--- config.mk ---
export PLATFORM = ihp-sg13g2
export DESIGN_NAME = iir_decim_out
export DESIGN_NICKNAME = d
export VERILOG_FILES = /design/src/rtl/iir_decim_out.sv
export SDC_FILE = /design/constraint.sdc
export NUM_CORES = 1
export LEC_CHECK = 0
export BUFFER_PORTS_ARGS = -buffer_cell sg13g2_buf_2
export CAP_MARGIN = 30
export CORE_ASPECT_RATIO = 1.1
export CORE_MARGIN = 17
export CORE_UTILIZATION = 30
export DETAILED_ROUTE_END_ITERATION = 8
export GPL_ROUTABILITY_DRIVEN = 1
export PLACE_DENSITY = 0.43
export SYNTH_ARGS = -nofsm -noshare
export SYNTH_HDL_FRONTEND = slang
export SYNTH_SLANG_ARGS = --single-unit
export TNS_END_PERCENT = 30
--- constraint.sdc ---
create_clock -name clk -period 3.5 [get_ports clk]
set_clock_uncertainty 0.1 [all_clocks]
set_input_delay 0.35 -clock clk [delete_from_list [all_inputs] [get_ports clk]]
set_output_delay 0.35 -clock clk [all_outputs]
set_load 0.005 [all_outputs]
--- src/rtl/iir_decim_out.sv ---
// Decimating output stage for the iir_filter chain.
// Keeps one sample in R, rounds, shifts, saturates, and queues the result in a first-word-fallthrough FIFO.
module iir_decim_out #(
  parameter int unsigned w     = 32,
  parameter int unsigned FW    = 16,
  parameter int unsigned OW    = 16,
  parameter int unsigned SH    = 8,
  parameter int unsigned R     = 8,
  parameter int unsigned DEPTH = 4
) (
  input  logic          clk,
  input  logic          rst,
  input  logic          en,
  input  logic [w-1:0]  in,
  output logic [OW-1:0] out_data,
  output logic          out_valid,
  input  logic          out_ready,
  output logic          sat,
  output logic          overflow
);

  localparam int unsigned AW   = $clog2(DEPTH);
  localparam int unsigned PW   = AW + 1;
  localparam int unsigned PH_W = (R > 1) ? $clog2(R) : 1;
  localparam int unsigned XW   = w + 1;

  // Half-LSB rounding constant at the post-shift scale; zero when no shift is applied.
  localparam logic [XW-1:0] RND =
    (SH == 0) ? '0 : (XW'(1) << ((SH == 0) ? 0 : (SH - 1)));
  localparam logic signed [XW-1:0] HI = {{(XW-OW+1){1'b0}}, {(OW-1){1'b1}}};
  localparam logic signed [XW-1:0] LO = {{(XW-OW+1){1'b1}}, {(OW-1){1'b0}}};

  if (SH >= w || R < 1 || DEPTH < 2 || (DEPTH & (DEPTH - 1)) != 0 || FW > w || OW > w)
  begin : g_param_chk
    $error("iir_decim_out: illegal parameterisation");
  end

  logic [PH_W-1:0]       ph;
  logic                  s_vld;
  logic [OW-1:0]         s_data;
  logic [PW-1:0]         wptr;
  logic [PW-1:0]         rptr;
  logic [OW-1:0]         mem [DEPTH];

  logic                  last_ph_c;
  logic                  capture_c;
  logic signed [XW-1:0]  t_c;
  logic signed [XW-1:0]  sh_c;
  logic [OW-1:0]         q_c;
  logic                  clip_c;
  logic                  full_c;
  logic                  pop_c;
  logic                  push_c;

  // Decimation phase and capture decision.
  always_comb begin
    last_ph_c = (ph == PH_W'(R - 1));
    capture_c = en && last_ph_c;
  end

  // Round half-up, arithmetic shift, clamp to the output range.
  always_comb begin
    t_c    = $signed({in[w-1], in}) + $signed(RND);
    sh_c   = t_c >>> SH;
    q_c    = sh_c[OW-1:0];
    clip_c = 1'b0;
    if (sh_c > HI) begin
      q_c    = HI[OW-1:0];
      clip_c = 1'b1;
    end else if (sh_c < LO) begin
      q_c    = LO[OW-1:0];
      clip_c = 1'b1;
    end
  end

  // FIFO status; a pop in the same cycle frees the slot for a push on a full FIFO.
  always_comb begin
    full_c    = (wptr[AW] != rptr[AW]) && (wptr[AW-1:0] == rptr[AW-1:0]);
    out_valid = (wptr != rptr);
    pop_c     = out_valid && out_ready;
    push_c    = s_vld && (!full_c || pop_c);
    out_data  = out_valid ? mem[rptr[AW-1:0]] : '0;
  end

  always_ff @(posedge clk) begin
    if (rst) begin
      ph       <= '0;
      s_vld    <= 1'b0;
      s_data   <= '0;
      sat      <= 1'b0;
      wptr     <= '0;
      rptr     <= '0;
      overflow <= 1'b0;
    end else begin
      if (en) begin
        ph <= last_ph_c ? '0 : ph + PH_W'(1);
      end
      s_vld <= capture_c;
      sat   <= capture_c && clip_c;
      if (capture_c) begin
        s_data <= q_c;
      end
      if (push_c) begin
        wptr <= wptr + PW'(1);
      end
      if (pop_c) begin
        rptr <= rptr + PW'(1);
      end
      // Dropped samples are flagged, never stalled: the IIR stage has no backpressure.
      if (s_vld && !push_c) begin
        overflow <= 1'b1;
      end
    end
  end

  // Storage needs no reset; out_data is gated by out_valid.
  always_ff @(posedge clk) begin
    if (push_c) begin
      mem[wptr[AW-1:0]] <= s_data;
    end
  end

endmodule
======== After elaboration in Yosys (flattened, before gate mapping) ========
Memories as Yosys holds them, arrays and structs flattened. A register that Yosys moved wholly into a read port is not among the register bits.
Index checks and enable logic that the tools add are counted.
cells by class
  add/sub/neg operators ................... 4
  $mul .................................... 0
  divide/modulo/power cells ............... 0
  order comparisons ....................... 2
  equal/unequal tests ..................... 4
  shifts and indexed selects .............. 0
  mux-type cells .......................... 10
  bitwise gates (word level) .............. 0
  reductions and logical operators ........ 9
operators by type and width
  kind                                                                    number
  16-bit two-way mux                                                      3
  32-bit by 9-bit adder with 33-bit output, second input constant         1
  25-bit by 16-bit > comparator with 1-bit output, second input constant  1
  25-bit by 16-bit < comparator with 1-bit output, second input constant  1
  3-bit by 1-bit adder with 3-bit output, second input constant           3
  1-bit logical AND                                                       6
  1-bit two-way mux                                                       4
  2-bit two-way mux                                                       2
  3-bit == test, second input constant                                    1
  3-bit two-way mux                                                       1
  3-bit inequality test                                                   1
  2-bit == test                                                           1
  1-bit zero test                                                         2
  1-bit logical OR                                                        1
  1-bit inequality test                                                   1
word-level totals
  flip-flop bits (word level) ............. 28
  latch bits .............................. 0
  memory bits (writable) .................. 64
  bits in read-only memories .............. 0
  input port bits ......................... 36
  output and inout bits ................... 19
  logic and storage cells ................. 37
  memories ................................ 1
memories
  name  depth  bits a word  read ports  clocked after Yosys merged registers in  write ports  RTL line  RTL
  mem   4      16           1           1                                        1            43        logic [OW-1:0] mem [DEPTH];

======== Depth between registers and ports, before layout ========
Gate-level depths: netlist of run 1.
  depth after elaboration ................. 7
  mapped depth ............................ 9
  mapped depth without buffers ............ 6

======== Worst setup path after synthesis of run 1 ========
No wires, ideal clock.
  path kind ............................... register to output
  start point ............................. register (tool-made name)
  end point ............................... output port out_data[10]
  arrival ................................. 1.170 ns
  required time ........................... 3.050 ns
  setup slack ............................. 1.880 ns
  cell stages (with the launch flop) ...... 5
  buffers on the path ..................... 2
  cell sequence ........................... dfrbpq_1 buf_1 buf_1 mux4_1 and2_1
RTL lines
  item              RTL line  RTL
  end: declaration  15        output logic [OW-1:0] out_data,

======== Final worst setup path of run 1 ========
  start point ............................. register wptr[0]
  end point ............................... memory mem[0][8]
on the way
  cells in the longest elaborated chain, start to end .. 7
  elaborated cells between the ends (all ways) .. 9
  classes of those cells .................. 2 x eq/ne; 2 x mux; 5 x reduce/logical
ends and longest elaborated chain
  item                                     RTL line  RTL
  start: declaration                       41        logic [PW-1:0] wptr;
  start signal: assignment                 104       wptr <= wptr + PW'(1);
  2-bit == test                            78        full_c = (wptr[AW] != rptr[AW]) && (wptr[AW-1:0] == rptr[AW-1:0]);
  1-bit logical AND                        78
  1-bit zero test                          81        push_c = s_vld && (!full_c || pop_c);
  1-bit logical OR                         81
  1-bit logical AND                        81
  1-bit two-way mux                        118       if (push_c) begin
  1-bit two-way mux (not written as such)  119       mem[wptr[AW-1:0]] <= s_data;
  end: declaration                         43
Parallel ways exist; a longest one is shown, timed or not.

==> flow_summary.json, run 1 <==
{
  "status": "finished, violations left",
  "violations": "fanout limit",
  "p_per_area_nw_per_um2": 249,
  "clockRootBuffer": "buf_8",
  "cts_tree": "done",
  "clkSinkCount": 94,
  "cp-end-kind": "flip-flop",
  "peakVddDrop_mv": 4.74,
  "crit_type": "flip-flop to flip-flop",
  "final_nets": 566,
  "die_h_um": 209,
  "grtUsageTotal": 0.0519,
  "insertion_delay_ns": 0.30,
  "relSlewSlack": 0.611,
  "clkPwrFrac": 0.400,
  "synth_top_area_cell": "dfrbpq_1",
  "crit_slowest_cell": "nor4_1",
  "ant_nets": 0,
  "overflow": 0,
  "synth_seq_area_share": 0.553,
  "antenna_found_initial": 0,
  "setup_violations": 0,
  "dieWidth_um": 193,
  "synth_top_area_frac": 0.553,
  "ys_ff_latch": 94,
  "stdcell_count": 530,
  "p_seq_frac": 0.580,
  "synth_cell_type_count": 29,
  "critPathArrivalTime_ns": 2.09,
  "wl_metal3_mm": 6.71,
  "highest_layer": "Metal4",
  "core_area_um2": 26900,
  "max_freq_mhz": 497,
  "synth_area_leaders": "dfrbpq_1, mux2_1, mux4_1",
  "postCtsSetupBuffers": 0,
  "drv_fanout": 1,
  "slowest_delay_ns": 0.75,
  "syn_area_per_cell_um2": 22.3,
  "finalCritPeriodShare": 0.575,
  "taps": 0,
  "yosys_warnings": 1,
  "dr_total_vias": 2946,
  "drc_errors": 0,
  "synth_area_um2": 8330,
  "hpwl_mm": 11.0,
  "hold_viol": 0,
  "first_global_vias": 3236,
  "ys.flop_type": "dfrbpq_1",
  "leakage_uw": 1.10,
  "clk_path_buf_depth": 2,
  "holdWs_ns": 0.135,
  "grt_setup_unrepaired": "no",
  "drt_iter0_drc": 83,
  "crit_chain": "xor2_1 -> nor4_1 -> nor4_1 -> buf_2 -> mux2_1",
  "crit_top_cell": "nor4_1",
  "p_int_uw": 2160,
  "start_util": 0.309,
  "place_inst": 511,
  "h-tree-depth": 4,
  "rows": 45,
  "io_pins": 55,
  "cts_resized": 0,
  "worstPathRequired_ns": 3.57,
  "grt_max_degree": 17,
  "drt_wl_total_mm": 14.5,
  "hp-class": "input port to flip-flop",
  "place_congestion": 0.523,
  "wl_metal4_um": 162,
  "grt_pass1_wl_mm": 22.6,
  "combPwrFrac": 0.020,
  "switching_share": 0.141,
  "cp_max_fo": 8,
  "max_slew.worst_pin.slew_ns": 0.974,
  "setup-tns-final_ns": 0,
  "cts_buffers": 17,
  "drv_slew": 0,
  "clk_pin_slew_ns": 0.03,
  "cts.hold.buffers_added": 0,
  "period_minus_slack_ns": 2.01,
  "first_pass_iters": 4,
  "p_sw_uw": 356,
  "via_per_inst": 5.56,
  "syn2layout_area_growth_pct": 21.2,
  "port_buffers": 47,
  "wl_metal2_mm": 7.64,
  "layout-drive-gt1-share": 0.128,
  "die_area_um2": 40300,
  "diodes": 0,
  "start_kind": "flip-flop",
  "maxCapViolCount": 0,
  "syn_inst": 374,
  "wl_per_cell_um": 27.4
}
==> logic make-up (layout without fill, tap and decap cells) <==
group                     count (synthesis)  count (layout)  synth area share
and+or+nand+nor                         104             104             0.109
DFF                                      94              94             0.553
muxes                                    80              80             0.213
AOI/OAI and AO/OA                        34              34            0.0405
buffers and inverters                    34              97            0.0373
xor gates and xnor gates                 27              27            0.0471
other                                     1              94          0.000872
==> per-stage QoR <==
stage	utilization	cell area [µm²]	worst slack [ns]	total power, µW
after global placement	0.346	9330	1.30	1520
after global routing	0.374	10100	1.29	2590
after detailed placement	0.346	9330	1.30	1520
final	0.374	10100	1.49	2520
after floorplan	-	9000	1.88	1500
after CTS	0.374	10100	1.44	2540
==> per-layer routing <==
metal,global-route usage,vias to the layer above
Metal1,-,1638
Metal2,0.124,1287
Metal3,0.0871,21
Metal4,0,0
Metal5,0,-
==> cell usage in the layout, fill, tap and decap left out <==
cell type and n:
nand2_1 24, nand2_2 1, buf_1 21, mux4_1 16, a21oi_1 10, buf_16 16, buf_2 48, dfrbpq_1 94
nand3_1 10, nor2_1 24, xnor2_1 13, nand3b_1 1, and2_1 16, nor4_1 6, or2_1 3, buf_8 1
a22oi_1 13, a21oi_2 1, nor3_1 5, and4_1 1, mux2_1 64, xor2_1 14, o21ai_1 10, nand2b_1 3
tiehi 94, nor2b_1 1, nand4_1 8, inv_1 11, nor4_2 1
==> registers in the layout, summed over array words and instances (netlist names), named ones only <==
name / count
mem: 64
wptr: 3
overflow: 1
s_vld: 1
rptr: 3
ph: 3
s_data: 16
sat: 1
==> critical path, delay by kind of cell, from the launching register on <==
kind                      cells  cell delay, ns
muxes                         1            0.20
DFF                           1            0.24
xor gates and xnor gates      1            0.15
buffers and inverters         1            0.36
and+or+nand+nor               2            0.85
==> final cells by class <==
class | instances | area (µm²)
fillers | 1668 | 16900
flip-flops and latches | 94 | 4600
multi-input cells | 245 | 3410
clock buffers | 17 | 749
tie cells | 94 | 682
repair buffers | 69 | 588
inverters | 9 | 49.0
clock inverters | 2 | 10.9
==> power groups by stage <==
stage | registers, µW | logic, µW | clock network (µW)
after global placement | 1470 | 48.3 | 0
final | 1460 | 50.2 | 1010
after detailed placement | 1470 | 48.9 | 0
after global routing | 1460 | 57.5 | 1070
after CTS | 1460 | 49.1 | 1030
after floorplan | 1470 | 28.2 | 0
==> cell usage after synthesis (all sizes together), types with 10 or more instances <==
master and n:
nand3 10, and2 16, nand2 25, dfrbpq 94
xnor2 13, mux4 16, xor2 14, a21oi 11
buf 25, a22oi 13, mux2 64, nor2 24
o21ai 10
==> final timing paths <==
path	cells past startpoint	start	slack [ns]	end
worst max-delay path	5	wptr[0]	1.49	mem[0][8]
worst min-delay path	2	rst	0.13	ph[2]
worst max register to register	5	wptr[0]	1.49	mem[0][8]
worst min register to register	2	overflow	0.18	overflow
Power figures use the tool's default switching activity.
==> run 2, diff against run 1 <==
- PLACE_DENSITY: 0.43 -> 0.45
- clock period: 3.5 -> 1.75 ns (I/O delays scaled with it)
==> flow_summary.json, run 2 (synthesis gave the netlist of run 1 again) <==
{
  "clk_pin_slew_ns": 0.03,
  "period_minus_slack_ns": 1.57,
  "hpwl_mm": 11.0,
  "hold_path.startpoint": "out_ready",
  "stdcell_count": 538,
  "rows": 45,
  "first_pass_iters": 4,
  "clk_path_buf_depth": 2,
  "clkSinkCount": 94,
  "finalCritPeriodShare": 0.895,
  "most-common-layout-cells": "dfrbpq_1, tiehi, mux2_1",
  "drv_fanout": 1,
  "drv_slew": 0,
  "cp_max_fo": 8,
  "overflow": 0,
  "p_per_area_nw_per_um2": 495,
  "layout-drive-gt1-share": 0.138,
  "core_area_um2": 26900,
  "setup_violations": 0,
  "grt_setup_unrepaired": "no",
  "worstPathRequired_ns": 1.47,
  "leakage_uw": 1.10,
  "cts_tree": "done",
  "critPathArrivalTime_ns": 1.29,
  "ff2ff_setup_slack_ns": 0.19,
  "peakVddDrop_mv": 9.45,
  "status": "finished, violations left",
  "p_total_uw": 5040,
  "setup-tns-final_ns": 0,
  "max_freq_mhz": 639,
  "hp-class": "input port to flip-flop",
  "start_util": 0.309,
  "start_kind": "flip-flop",
  "place_congestion": 0.520,
  "largest_reg_flops": 64,
  "clockRootBuffer": "buf_8",
  "h-tree-depth": 4,
  "wl_metal4_um": 93,
  "rr_startpoint": "wptr[0]",
  "min_to": "rptr[2]",
  "wl_per_cell_um": 27.3,
  "drc_errors": 0,
  "wl_metal3_mm": 6.78,
  "drt_wl_total_mm": 14.7,
  "port_buffers": 47,
  "dr_total_vias": 2994,
  "first_global_vias": 3267,
  "diodes": 0,
  "cp-end-kind": "output port",
  "ant_nets": 0,
  "max_slew.worst_pin.slew_ns": 0.328,
  "grtUsageTotal": 0.0518,
  "relSlewSlack": 0.869,
  "maxCapViolCount": 0,
  "whs_path_depth": 4,
  "syn2layout_area_growth_pct": 22.3,
  "taps": 0,
  "place_inst": 517,
  "crit_type": "flip-flop to output port",
  "grt_pass1_wl_mm": 22.8,
  "die_h_um": 209,
  "drt_iter0_drc": 69,
  "insertion_delay_ns": 0.30,
  "dieWidth_um": 193,
  "cts_buffers": 17,
  "final_nets": 574,
  "hold_viol": 0,
  "grt_max_degree": 17,
  "violations": "fanout limit",
  "antenna_found_initial": 0,
  "die_area_um2": 40300,
  "rr_worst_depth": 7,
  "r2r_end": "mem[1][14]",
  "wl_metal2_mm": 7.80,
  "io_pins": 55,
  "via_per_inst": 5.57
}
run 2: cell types whose count changed in the layout (fill, tap and decap cells not counted):
| cell | before | now |
|---|---|---|
| buf_1 | 21 | 22 |
| buf_2 | 48 | 52 |
| buf_4 | 0 | 1 |
| dlygate4sd3_1 | 0 | 2 |
| nand2_1 | 24 | 23 |
| nand2_2 | 1 | 2 |
run 2: layout make-up:
| class | instances | area (µm²) |
|---|---|---|
| Clock inverter | 2 | 10.9 |
| Tie cell | 94 | 682 |
| Multi-Input combinational cell | 245 | 3410 |
| Fill cell | 1669 | 16800 |
| Inverter | 9 | 49.0 |
| Sequential cell | 94 | 4600 |
| Clock buffer | 17 | 749 |
| Timing Repair Buffer | 77 | 679 |
run 2: timing repair:
item	in CTS	in global routing
gates resized for setup	0	1
hold buffers	2	0
setup buffers	0	0
setup endpoints to repair	0	14
endpoints found under the hold margin	4	0
run 2: worst max path at each step:
stage / start / endpoint / slack, ns / cells past startpoint
final: wptr[0] / out_data[13] / 0.18 / 6
after global routing: wptr[1] / out_data[13] / 0.03 / 6
after CTS: wptr[0] / out_data[3] / 0.03 / 6
after detailed placement: in[17] / s_data[2] / 0.09 / 8
after global placement: in[19] / s_data[7] / 0.14 / 8
after floorplan: flip-flop / out_data[10] / 0.31 / 4
run 2: report_power, final:
part / total (µW) / switching [µW] / internal (µW)
sequential: 2920 / 2.87 / 2910
clock: 2020 / 648 / 1370
combinational: 103 / 67.0 / 36.4
run 2: metrics by stage:
stage / hold slack [ns] / worst slack (ns) / area [µm²] / utilization
after floorplan: 0.169 / 0.305 / 9000 / -
after global placement: 0.179 / 0.138 / 9390 / 0.348
after detailed placement: 0.175 / 0.0921 / 9390 / 0.348
after CTS: 0.0439 / 0.0336 / 10200 / 0.378
after global routing: 0.0500 / 0.0288 / 10200 / 0.378
final: 0.0595 / 0.184 / 10200 / 0.378
run 2: critical path: stages (launching register included):
cell and delay [ns]:
dfrbpq_1 0.23, xor2_1 0.13, nor2_1 0.09, nand2_2 0.14, buf_1 0.21, and2_1 0.12
buf_2 0.08
run 2: layer usage:
layer   vias up  track usage  share of wire
Metal1     1653            -              -
Metal2     1319        0.126           0.53
Metal3       22       0.0852           0.46
Metal4        0            0         0.0063
Metal5        -            0              0
==> run 3, diff against run 2 <==
- ABC_AREA: not set -> 1
- CORE_UTILIZATION: 30 -> 45
- PLACE_DENSITY: 0.45 -> 0.64
==> flow_summary.json, run 3 <==
{
  "status": "finished, violations left",
  "violations": "fanout limit, setup timing",
  "drt_wl_total_mm": 16.3,
  "relSlewSlack": 0.890,
  "wl_per_cell_um": 18.9,
  "clk_pin_slew_ns": 0.03,
  "synth_area_leaders": "dfrbpq_1, nand2_1, o21ai_1",
  "ff2ff_setup_slack_ns": 0.28,
  "io_pins": 55,
  "cp-end-kind": "flip-flop",
  "metal4_usage": 0.00322,
  "drt_iter0_drc": 252,
  "synth_top_area_cell": "dfrbpq_1",
  "peakVddDrop_mv": 4.66,
  "clockRootBuffer": "buf_8",
  "synth_cell_type_count": 27,
  "port_buffers": 47,
  "die_area_um2": 30800,
  "synth_top_area_frac": 0.512,
  "stdcell_area_um2": 11500,
  "worstPathRequired_ns": 1.83,
  "placed_cell_area_um2": 10400,
  "dr_total_vias": 4496,
  "utilization": 0.597,
  "start_util": 0.466,
  "via_per_inst": 5.20,
  "period_minus_slack_ns": 1.85,
  "hold_viol": 0,
  "synth_area_um2": 8990,
  "syn_inst": 631,
  "drv_slew": 0,
  "diodes": 0,
  "rr_worst_depth": 10,
  "synth_comb_area_leader": "simple AND/OR/NAND/NOR gates",
  "most-common-layout-cells": "nand2_1, dfrbpq_1, tiehi",
  "maxCapViolCount": 0,
  "grt_max_degree": 17,
  "cts_tree": "done",
  "die_h_um": 182,
  "final_nets": 900,
  "core_area_um2": 19300,
  "rows": 38,
  "place_inst": 815,
  "clk_path_buf_depth": 2,
  "cp_max_fo": 7,
  "top_usage_layer": "Metal2",
  "syn_area_per_cell_um2": 14.3,
  "insertion_delay_ns": 0.30,
  "synth-compound-area-share": 0.134,
  "max_freq_mhz": 539,
  "yosys.area_share.xor_xnor": 0.00968,
  "dieWidth_um": 169,
  "hpwl_mm": 12.6,
  "grtUsagemetal3": 0.119,
  "drc_errors": 0,
  "synthTopCellsByCount": "nand2_1, dfrbpq_1, o21ai_1, inv_1, nor2_1",
  "clkSinkCount": 94,
  "cts_buffers": 17,
  "setup_violations": 16,
  "place_congestion": 0.537,
  "layout-drive-gt1-share": 0.140,
  "first_pass_iters": 5,
  "drv_fanout": 1,
  "first_global_vias": 4676,
  "largest_reg_flops": 64,
  "critPathLaunch": "in[8]",
  "grtUsageTotal": 0.0751,
  "hp-class": "input port to flip-flop",
  "crit_type": "input port to flip-flop",
  "muxShareOfSynthArea": 0,
  "syn2layout_area_growth_pct": 28.1,
  "ys_ff_latch": 94,
  "rr_startpoint": "wptr[1]",
  "wl_metal3_mm": 7.08,
  "grt_setup_unrepaired": "yes",
  "p_per_area_nw_per_um2": 435,
  "whs_path_depth": 5,
  "final_common_cell": "nand2_1",
  "overflow": 0,
  "taps": 0,
  "fin_ws_ns": -0.104,
  "ant_nets": 0,
  "place_ws_ns": -0.371,
  "finalCritPeriodShare": 1.06,
  "metal2_usage": 0.186,
  "ys.flop_type": "dfrbpq_1",
  "max_slew.worst_pin.slew_ns": 0.276,
  "synth-simple-area-share": 0.254,
  "grt_pass1_wl_mm": 26.7,
  "synth.most_common_cell": "nand2_1",
  "yosys_warnings": 1,
  "stdcell_count": 864,
  "leakage_uw": 0.544,
  "wl_metal4_um": 546,
  "critPathArrivalTime_ns": 1.93,
  "hold_path.startpoint": "in[14]",
  "wl_metal2_mm": 8.66,
  "h-tree-depth": 4,
  "start_kind": "input port",
  "synth_seq_area_share": 0.512,
  "antenna_found_initial": 0
}
run 3: cell types whose count changed after synthesis, sizes merged, moves of 11 or more:
cell / before / now
a21oi: 11 / 25
mux2: 64 / 0
o21ai: 10 / 87
nand2: 25 / 153
nand3: 10 / 24
xor2: 14 / 3
inv: 9 / 89
nand2b: 3 / 19
and2: 16 / 1
mux4: 16 / 0
nor2: 24 / 53
nor3: 5 / 24
run 3: worst max-delay path, stage by stage:
cell	delay, ns
buf_16	0.05
nand2_2	0.06
nor3_2	0.08
nand4_1	0.19
nor3_2	0.15
buf_2	0.11
nand3_1	0.15
nor2_2	0.12
nand2_2	0.07
nor2_2	0.08
nand2_1	0.06
nand2_1	0.05
nand3_1	0.07
nor2_1	0.09
nand2_2	0.08
a21oi_2	0.12
buf_8	0.12
nand3_1	0.07
nand3_1	0.04
run 3: routing by layer:
metal | vias up | part of all wire
Metal2 | 1941 | 0.53
Metal3 | 93 | 0.43
Metal4 | 2 | 0.033
Metal5 | - | 0.0012
Metal1 | 2460 | -
run 3: final cells by class:
cell class              instances  area (µm²)
multi-input cells             414        3610
clock inverters                 2        10.9
flip-flops and latches         94        4600
inverters                      89         506
fillers                      1068        7780
clock buffers                  17         749
tie cells                      94         682
repair buffers                154        1360
run 3: final timing paths:
| check | endpoint |
|---|---|
| min reg2reg | mem[1][10] |
| max | s_data[1] |
| min | s_data[6] |
| max reg2reg | mem[1][4] |
run 3: per-stage QoR:
step	setup TNS [ns]	hold slack (ns)	total power (µW)
global placement	-3.63	0.174	3000
CTS	0	0.0870	5020
global route	-2.73	0.102	5130
finish	-1.23	0.0900	5010
floorplan	-1.99	0.162	2950
detailed placement	-5.61	0.180	3000
run 3: power breakdown:
group | switching, µW | internal (µW)
Combinational | 86.9 | 58.5
Clock | 631 | 1370
Sequential | 1.23 | 2860
run 3: kinds of logic after synthesis:
family | Yosys count
buffers and inverters | 122
XOR/XNOR | 6
AO/OA/AOI/OAI | 129
flip-flops | 94
other | 1
AND/OR/NAND/NOR | 279
run 3: what timing repair did:
action / CTS / global route
pin swaps: 4 / 15
setup endpoints to repair: 16 / 20
setup buffers: 23 / 6
hold buffers: 2 / 0
resized for setup: 5 / 12
endpoints found under the hold margin: 2 / 0
